**config.mk**
```make
export PLATFORM = asap7
export DESIGN_NAME = ram_burst_ctrl
export DESIGN_NICKNAME = d
export VERILOG_FILES = /design/src/rtl/angstrom_pkg.sv /design/src/rtl/ram_burst_ctrl.sv
export SDC_FILE = /design/constraint.sdc
export NUM_CORES = 1
export LEC_CHECK = 0
export BUFFER_PORTS_ARGS = -buffer_cell BUFx3_ASAP7_75t_R
export CORE_UTILIZATION = 55
export CORNER = TC
export DETAILED_ROUTE_END_ITERATION = 16
export GPL_ROUTABILITY_DRIVEN = 0
export GPL_TIMING_DRIVEN = 0
export HOLD_SLACK_MARGIN = 5.0
export PLACE_DENSITY = 0.79
export SLEW_MARGIN = 20
export SYNTH_ARGS = -nofsm -noshare
export SYNTH_HDL_FRONTEND = slang
export SYNTH_SLANG_ARGS = --single-unit
export TNS_END_PERCENT = 5
```
**constraint.sdc**
```tcl
# times in ps, capacitances in fF
create_clock -name clk_i -period 480 [get_ports clk_i]
set_clock_uncertainty 15 [all_clocks]
set_input_delay 96 -clock clk_i [delete_from_list [all_inputs] [get_ports clk_i]]
set_output_delay 96 -clock clk_i [all_outputs]
set_load 5 [all_outputs]
```
**src/rtl/angstrom_pkg.sv**
```systemverilog
// Shared definitions for the nibble-RAM access path: RAM geometry, burst
// sequencer states and address/nibble types.
package angstrom_pkg;

  localparam int ADDR_W  = 12;
  localparam int NIB_W   = 4;
  localparam int MAX_NIB = 4;

  typedef enum logic [1:0] {
    IDLE,
    XFER,
    DONE
  } state_e;

  typedef logic [ADDR_W-1:0] addr_t;
  typedef logic [NIB_W-1:0]  nib_t;

endpackage

```
**src/rtl/ram_burst_ctrl.sv**
```systemverilog
// Burst sequencer between the core and the 4096x4 RAM: turns one 1-4 nibble
// request into consecutive single-nibble RAM accesses and assembles read data.
module ram_burst_ctrl #(
  parameter int ADDR_W  = 12,
  parameter int NIB_W   = 4,
  parameter int MAX_NIB = 4
) (
  input  logic                         clk_i,
  input  logic                         rst_ni,
  input  logic                         req_i,
  input  logic                         we_i,
  input  logic [$clog2(MAX_NIB)-1:0]   len_i,
  input  logic [ADDR_W-1:0]            addr_i,
  input  logic [NIB_W*MAX_NIB-1:0]     wdata_i,
  output logic                         busy_o,
  output logic                         done_o,
  output logic [NIB_W*MAX_NIB-1:0]     rdata_o,
  output logic                         ram_ren_o,
  output logic                         ram_wen_o,
  output logic [ADDR_W-1:0]            ram_addr_o,
  output logic [NIB_W-1:0]             ram_din_o,
  input  logic [NIB_W-1:0]             ram_dout_i
);
  import angstrom_pkg::*;

  localparam int DATA_W = NIB_W * MAX_NIB;
  localparam int CNT_W  = $clog2(MAX_NIB);
  localparam logic [CNT_W-1:0] CNT_ONE = 1;

  state_e              r_state;
  logic                r_we;
  logic [CNT_W-1:0]    r_len;
  logic [CNT_W-1:0]    r_cnt;
  logic [ADDR_W-1:0]   r_addr;
  logic [DATA_W-1:0]   r_wdata;
  logic [DATA_W-1:0]   r_shadow;

  function automatic logic [DATA_W-1:0] put_nib(input logic [DATA_W-1:0] v,
                                                input logic [CNT_W-1:0]  idx,
                                                input logic [NIB_W-1:0]  nib);
    logic [DATA_W-1:0] res;
    res = v;
    res[idx*NIB_W +: NIB_W] = nib;
    return res;
  endfunction

  always_ff @(posedge clk_i or negedge rst_ni) begin
    if (!rst_ni) begin
      r_state    <= IDLE;
      r_we       <= 1'b0;
      r_len      <= '0;
      r_cnt      <= '0;
      r_addr     <= '0;
      r_wdata    <= '0;
      r_shadow   <= '0;
      busy_o     <= 1'b0;
      done_o     <= 1'b0;
      rdata_o    <= '0;
      ram_ren_o  <= 1'b0;
      ram_wen_o  <= 1'b0;
      ram_addr_o <= '0;
      ram_din_o  <= '0;
    end else begin
      case (r_state)
        IDLE: begin
          // busy_o still high here means this is the done_o cycle: no accept
          busy_o <= 1'b0;
          done_o <= 1'b0;
          if (req_i && !busy_o) begin
            r_we    <= we_i;
            r_len   <= len_i;
            r_addr  <= addr_i;
            r_wdata <= wdata_i;
            r_cnt   <= '0;
            if (!we_i) r_shadow <= '0;
            busy_o  <= 1'b1;
            r_state <= XFER;
          end
        end
        XFER: begin
          ram_addr_o <= r_addr + ADDR_W'(r_cnt);
          if (r_we) ram_din_o <= r_wdata[r_cnt*NIB_W +: NIB_W];
          ram_ren_o <= !r_we;
          ram_wen_o <= r_we;
          // the read in flight during the cycle ending now belongs to nibble r_cnt-1
          if (ram_ren_o) r_shadow <= put_nib(r_shadow, r_cnt - CNT_ONE, ram_dout_i);
          if (r_cnt == r_len) r_state <= DONE;
          else                r_cnt   <= r_cnt + CNT_ONE;
        end
        DONE: begin
          ram_ren_o <= 1'b0;
          ram_wen_o <= 1'b0;
          done_o    <= 1'b1;
          if (!r_we) rdata_o <= put_nib(r_shadow, r_len, ram_dout_i);
          r_state   <= IDLE;
        end
        default: r_state <= IDLE;
      endcase
    end
  end

endmodule
```
# After elaboration in Yosys (flattened, before gate mapping)
# Index checks and enable logic that the tools add are counted.
[classes]
shifts = 5
reduce_logical = 13
mux = 16
n_addsub = 5
bitwise_logic = 1
eq_ne = 8
[ops]
columns = ["operator", "count"]
rows = [
  ["$neg A4 Y34", 2],
  ["$shift A4 B34 Y16 const A", 2],
  ["$shiftx A4 B34 Y16", 2],
  ["$mux W16", 3],
  ["$bwmux W16", 2],
  ["$pmux W16 S2", 1],
  ["$shiftx A16 B5 Y4", 1],
  ["$add A12 B2 Y12", 1],
  ["$ne A2 B2 Y1 const B", 5],
  ["$mux W2", 4],
  ["$pmux W2 S2", 2],
  ["$reduce_and A2 Y1", 4],
  ["$pmux W1 S2", 3],
  ["$reduce_bool A2 Y1", 3],
  ["$reduce_and A4 Y1", 1],
  ["$reduce_and A3 Y1", 1],
  ["$add A2 B1 Y2 const B", 1],
  ["$eq A2 B1 Y1 const B", 1],
  ["$eq A2 B2 Y1", 1],
  ["$eq A2 B2 Y1 const B", 1],
  ["$logic_not A1 Y1", 2],
  ["$logic_not A2 Y1", 1],
  ["$sub A2 B1 Y2 const B", 1],
  ["$logic_and A1 B1 Y1", 1],
  ["other kinds (2)", 2],
]
[totals]
ff_bits = 87
output_inout_bits = 36
wordCells = 62
inputBits = 38

# Longest topological paths before layout
# Gate-level depths: netlist of run 1.
[logic_depth]
ltp_word = 6
mapped_depth = 8
mapped_depth_nobuf = 6

# Least setup slack after synthesis of run 1
# Ideal clock, no wire load.
[synth_path]
kind = "flip-flop to flip-flop"
startpoint = "register r_cnt[0]"
endpoint = "register ram_addr_o[11]"
path_stages_with_launch = 9
arrival_ps = 315.3
required_ps = 446.2
setup_ps = 18.8
period_less_slack_ps = 349.1
n_path_buf = 2
setup_slack_ps = 130.9
path_cell_list = "DFFASRHQNx1 > BUFx2 > NOR2x1 > FAx1 > OR3x1 > BUFx2 > OR4x1 > XOR2x2 > OA21x2"
[synth_via]
elab_chain_cells = 1
[synth_lines]
columns = ["element", "line", "text"]
rows = [
  ["from (decl)", "ram_burst_ctrl.sv:33", "logic [CNT_W-1:0] r_cnt;"],
  ["from (signal assigned)", "ram_burst_ctrl.sv:88", "else r_cnt <= r_cnt + CNT_ONE;"],
  ["$add A12 B2 Y12", "ram_burst_ctrl.sv:81", "ram_addr_o <= r_addr + ADDR_W'(r_cnt);"],
  ["to (signal assigned)", "ram_burst_ctrl.sv:81", ""],
  ["to (decl)", "ram_burst_ctrl.sv:20", "output logic [ADDR_W-1:0] ram_addr_o,"],
]
# Every way passes these cells.
# A chain may end at the register's enable or synchronous reset.

# Worst setup path in the final report of run 1
# Same ends and word-level chain as after synthesis.

==> results.toml, run 1 <==
[worst_setup_path]
crit_path_cell_trace = "BUFx2, NOR2x1, FAx1, OR3x1, BUFx2, OR4x1, XOR2x2, OA21x2"
crit_path_start_kind = "flip-flop"
cp.required_ps = 514
path_class = "flip-flop to flip-flop"
cp_common_cell = "BUFx2"
endpoint_kind = "flip-flop"
critical-path-top-delay-family = "simple AND/OR/NAND/NOR gates"
cp_max_fo = 10
slowest_delay_ps = 74
crit_buf_inv = 2
arrival_ps = 414
slowest_stage = "DFFASRHQNx1"

[place]
dp.cells = 655
dp_hpwl_um = 878
dpl_cell_area_um2 = 74.6
io_buffers = 73

[yosys]
ys_warn_count = 1
synthArstFlopShare_pct = 100
synthFlopType = "DFFASRHQNx1"
yosysSeqAreaShare_pct = 53.1
netlist_instances = 418
yosys_register_bits = 87
synth_area_um2 = 62.2
synthTopCellsByArea = "DFFASRHQNx1, AO21x1, OA211x2"
synth_cell_types = 27
synth_top_area_cell = "DFFASRHQNx1"
synthTopCellsByCount = "DFFASRHQNx1, INVx1, AO21x1, NOR2x1, OA211x2"
synth.avg_cell_area_um2 = 0.149
synth_top_cell_area_share_pct = 53.1
yosysMostFrequentCell = "DFFASRHQNx1"

[cts]
cts_buffers = 9
clkTransAtPathRegs_ps = 41
worstSkewPairLatency_ps = 66
postCtsSetupBuffers = 0
htree_levels = 3
cts_tree = "built"
clock-sinks = 87
cts-root-buf = "BUFx2"
clockBufferDepth = 2

[sta]
worstMarginPinSlew_ps = 81.6
fin_setup_tns_ps = 0
maxSlewHeadroom_pct = 74.5
max_freq_mhz = 2640
finalCritPeriodShare_pct = 79.0
setup_viol = 0
slew_viol_final = 0
rsz0062_at_grt = "false"
hold_viol_final = 0
fin_crit_ps = 379

[floorplanning]
die_area_um2 = 160
initial_core_util_pct = 55.8
ios = 74
die_h_um = 12.6
chipWidth_um = 12.6
row_count = 39
core_area_um2 = 111

[routing]
wl_per_cell_um = 1.70
drcViolationCount = 0
drt_iter0_drc = 99
routed_wl_um = 1150
num_vias = 4328
via_per_inst = 6.42
drt.antenna.violating_nets = 0
firstDrtPassIters = 3

[finish]
stdcell_count = 674
fillers = 609
drive_above_1_share_pct = 31.2
final_core_util_pct = 68.9
antenna_cells = 0
num-nets-final = 630
ff_latch_area_um2 = 33.0
fin_area_um2 = 76.8
area_growth_pct = 23.6
multi_input_area_um2 = 24.7

[power]
clkPwrFrac_pct = 9.9
p_leak_nw = 50.5
internal_power_uw = 680
switching_share_pct = 41.5
cellPowerDensity_nw_per_um2 = 15200
power_frac_seq_pct = 36.7
pwr-share-comb_pct = 53.3
peakVddDrop_uv = 5780
switching_power_uw = 483

[global_routing]
first_global_vias = 4025
grt_start_max_net_pins = 88
grt_util_all_layers_pct = 9.01
grt_pass1_wl_um = 1880
grt-ovfl-total = 0

[hold_path]
min_path_type = "input port to flip-flop"

[outcome]
status = "completed"

[run]
cap_violations = 0
## final cells by class
cell class	instances	area share, %
tie cells	87	4.96
clock inverters	2	0.190
multi-input cells	243	32.1
plain buffers	21	2.05
well taps	78	2.96
repair buffers	76	9.25
clock buffers	14	1.77
flip-flops and latches	87	42.9
inverters	66	3.78
## through the flow
| stage | setup slack, ps | total power [mW] | hold WS [ps] |
|---|---|---|---|
| after floorplan | 131 | 0.920 | 39.7 |
| after global placement | 115 | 1.04 | 42.1 |
| after detailed placement | 110 | 1.05 | 42.2 |
| after CTS | 101 | 1.17 | 23.2 |
| after global routing | 91.2 | 1.21 | 18.3 |
| final | 101 | 1.16 | 25.3 |
## layout by cell type (no fill, tap or decap), drive strengths merged
master / Yosys / layout
OA211: 27 / 27
NOR2: 29 / 29
XNOR2: 2 / 2
DFFASRHQN: 87 / 87
FA: 1 / 1
AOI21: 18 / 18
AO21: 53 / 53
TIEHI: 1 / 87
OR5: 2 / 2
AND2: 25 / 25
OR2: 3 / 3
OR4: 3 / 3
AO32: 8 / 8
AND4: 2 / 2
XOR2: 5 / 5
AOI22: 2 / 2
AO31: 1 / 1
OA21: 9 / 9
INV: 66 / 68
NAND2: 26 / 26
OR3: 6 / 6
OAI21: 6 / 6
AND3: 6 / 6
OAI22: 9 / 9
BUF: 21 / 111
## metal layers
layer  up-vias  global-route usage [%]  routed length [um]
M1        1642                       -                   -
M2        2363                    19.7                 401
M3         282                    18.7                 587
M4          41                    3.18                 124
M5           0                    2.60                  33
M6           0                       0                   0
M7           -                       0                   0
## flip-flops by register name (all words and copies together), names as in the netlist
register,count
busy_o,1
r_we,1
rdata_o,16
ram_ren_o,1
done_o,1
ram_wen_o,1
r_len,2
r_cnt,2
r_state,2
ram_din_o,4
ram_addr_o,12
r_addr,12
r_wdata,16
r_shadow,16
## power groups by stage
stage          Combinational [mW]  Clock (mW)  Sequential [mW]
3_5_place_dp                0.619           0            0.436
4_1_cts                     0.620       0.118            0.428
2_1_floorplan               0.496           0            0.424
3_3_place_gp                0.611           0            0.434
6_report                    0.620       0.116            0.427
5_1_grt                     0.650       0.124            0.434
## kinds of logic after synthesis
group	synth area share [%]
and+or+nand+nor	14.6
other	0.0704
buffers and inverters	7.20
xor gates and xnor gates	1.81
DFF	53.1
adders and majority gates	0.328
AOI/OAI and AO/OA	23.0
## repair_timing
action | CTS | global route
resized for setup | 0 | 0
endpoints found under the hold margin | 0 | 5
hold buffers | 0 | 1
## worst paths after layout
check	from	endpoint	slack (ps)	cells past startpoint
worst max-delay path	r_cnt[0]	ram_addr_o[11]	101	8
worst min-delay path	addr_i[11]	r_addr[11]	25	2
worst max register to register	r_cnt[0]	ram_addr_o[11]	101	8
worst min register to register	rdata_o[4]	rdata_o[4]	40	1
max in group asynchronous	rst_ni	r_addr[7]	316	4
min in group asynchronous	rst_ni	rdata_o[3]	26	2
(Power assumes the default switching activity.)
==> run 2: changes to the inputs <==
ABC_AREA = 1   (was default)
CORE_UTILIZATION = 52   (was 55)
PLACE_DENSITY = 0.78   (was 0.79)
clock period = 330 ps   (was 480 ps; I/O delays follow)
==> run 2 against run 1 <==
  * First-iteration DRC count increased by 16%
  * Hold slack worse by 13 ps
  * Via count increased by 5.6%
  * Highest routed layer unchanged
  * Global-route usage shrank 0.17 points
==> results.toml, run 2 <==
[outcome]
status = "completed"

[routing]
drt.antenna.violating_nets = 0
wl_per_cell_um = 1.67
via_per_inst = 6.14
drt_iter0_drc = 115
dr_wl_m4_um = 107
num_vias = 4571
route.m3.wl_um = 639
firstDrtPassIters = 4
drcViolationCount = 0
routed_wl_um = 1240
wl_m2_um = 451

[yosys]
yosysMostFrequentCell = "DFFASRHQNx1"
ys_warn_count = 1
synth_area_um2 = 65.7
synthTopCellsByArea = "DFFASRHQNx1, OAI21x1, NOR2x1"
synthArstFlopShare_pct = 100
synth_cell_types = 28
synth.avg_cell_area_um2 = 0.146
netlist_instances = 449
synthFlopType = "DFFASRHQNx1"
yosys_register_bits = 87
synth_top_cell_area_share_pct = 50.2
synthTopCellsByCount = "DFFASRHQNx1, INVx1, NOR2x1, AO21x1, OAI21x1"
yosysSeqAreaShare_pct = 50.2
synth_top_area_cell = "DFFASRHQNx1"

[worst_setup_path]
cp_max_fo = 8
crit_path_start_kind = "flip-flop"
cp.required_ps = 361
r2r-end = "ram_addr_o[11]"
arrival_ps = 340
slowest_stage = "DFFASRHQNx1"
slowest_delay_ps = 59
critical-path-top-delay-family = "simple AND/OR/NAND/NOR gates"
path_class = "flip-flop to flip-flop"
endpoint_kind = "flip-flop"
crit_buf_inv = 2
rr_worst_depth = 9
cp_common_cell = "NOR2x1"
crit_path_cell_trace = "BUFx3, NOR2x1, FAx1, NOR2x1, INVx1, NOR2x1, AOI21x1, OAI21x1, NAND2x1"
r2r_slack_ps = 20
regToRegStartpoint = "r_cnt[0]"

[finish]
num-nets-final = 696
stdcell_count = 744
layout_common_cells = "DFFASRHQNx1, TIEHIx1, BUFx3"
drive_above_1_share_pct = 28.5
area_growth_pct = 26.8
multi_input_area_um2 = 27.3
antenna_cells = 0
fillers = 671
ff_latch_area_um2 = 33.0
reg.largest.list = "r_shadow (16), r_wdata (16), rdata_o (16)"

[global_routing]
grt-ovfl-total = 0
first_global_vias = 4420
grt_util_all_layers_pct = 8.84
grt_pass1_wl_um = 2040
grt_start_max_net_pins = 88

[sta]
slew_viol_final = 0
maxSlewHeadroom_pct = 67.2
finalCritPeriodShare_pct = 93.9
setup_viol = 0
max_freq_mhz = 3230
rsz0062_at_grt = "false"
worstMarginPinSlew_ps = 105
setup_slack_ps = 20.2
fin_crit_ps = 310
hold_viol_final = 0

[place]
io_buffers = 73
dp_hpwl_um = 917
dp.cells = 690
place_ws_ps = -2.17

[run]
cap_violations = 0

[cts]
cts_buffers = 9
ctsResizeCount = 0
cts-root-buf = "BUFx4"
htree_levels = 3
clkTransAtPathRegs_ps = 27
cts_tree = "built"
clockBufferDepth = 2
worstSkewPairLatency_ps = 64
clock-sinks = 87

[floorplanning]
chipWidth_um = 13.2
ios = 74
initial_core_util_pct = 53.1
core_area_um2 = 124
die_area_um2 = 175
die_h_um = 13.2
row_count = 41

[power]
p_total_mw = 1.68
p_leak_nw = 55.8
cellPowerDensity_nw_per_um2 = 20100
peakVddDrop_uv = 9590

[hold_path]
min_path_type = "input port to async pin"
[run 2: how the worst max path moves through the flow]
| stage | cells after the start | slack [ps] | from | endpoint |
|---|---|---|---|---|
| 4_1_cts | 9 | 21 | r_cnt[0] | ram_addr_o[11] |
| 2_1_floorplan | 9 | 24 | r_cnt[0] | ram_addr_o[11] |
| 6_report | 9 | 20 | r_cnt[0] | ram_addr_o[11] |
| 5_1_grt | 9 | 7 | r_cnt[0] | ram_addr_o[11] |
| 3_5_place_dp | 9 | -2 | r_cnt[0] | ram_addr_o[11] |
| 3_3_place_gp | 9 | 4 | r_cnt[0] | ram_addr_o[11] |
[run 2: cell families after synthesis]
logic type | share of synthesized area [%]
AOI/OAI and AO/OA | 24.1
adders and majority gates | 0.311
DFF | 50.2
other | 0.0666
buffers and inverters | 8.10
and+or+nand+nor | 16.5
xor gates and xnor gates | 0.733
[run 2: metal layers]
metal / vias up / share of wire [%] / GRT usage, %
M5: 0 / 3.6 / 3.17
M3: 254 / 51 / 18.4
M1: 1769 / - / -
M4: 48 / 8.6 / 2.52
M7: - / 0 / 0
M6: 0 / 0 / 0
M2: 2500 / 36 / 19.4
[run 2: area by class of cell]
class,instances,share of cell area (%)
multi-input cells,266,32.8
flip-flops and latches,87,39.6
tie cells,87,4.57
plain buffers,21,2.31
repair buffers,111,11.7
clock buffers,14,1.82
inverters,74,4.08
clock inverters,2,0.193
well taps,82,2.87
[run 2: what timing repair did]
item	4_1_cts	5_1_grt
hold buffers	31	3
setup buffers	2	0
hold endpoints to repair	31	19
endpoints found under the setup margin	1	0
[run 2: stage by stage]
step                      hold WS (ps)  util (%)  area, um2  TNS (ps)
after floorplan                   29.8         -       69.4         0
after global placement            41.7      63.2       78.2         0
after detailed placement          42.1      63.2       78.2     -2.17
after CTS                         13.6      66.6       82.4         0
after global routing              9.91      67.3       83.2         0
final                             12.0      67.3       83.2         0
[run 2: power by group]
part           switching (mW)  leakage [nW]  internal, mW  total, mW
sequential              0.111          14.5         0.483      0.594
combinational           0.521          39.3         0.374      0.895
clock                   0.104          2.00        0.0834      0.188
total                   0.736          55.8         0.941       1.68
[run 2: worst min-delay path, stage by stage]
cell and delay (ps):
BUFx2 13, BUFx2 16, BUFx3 26
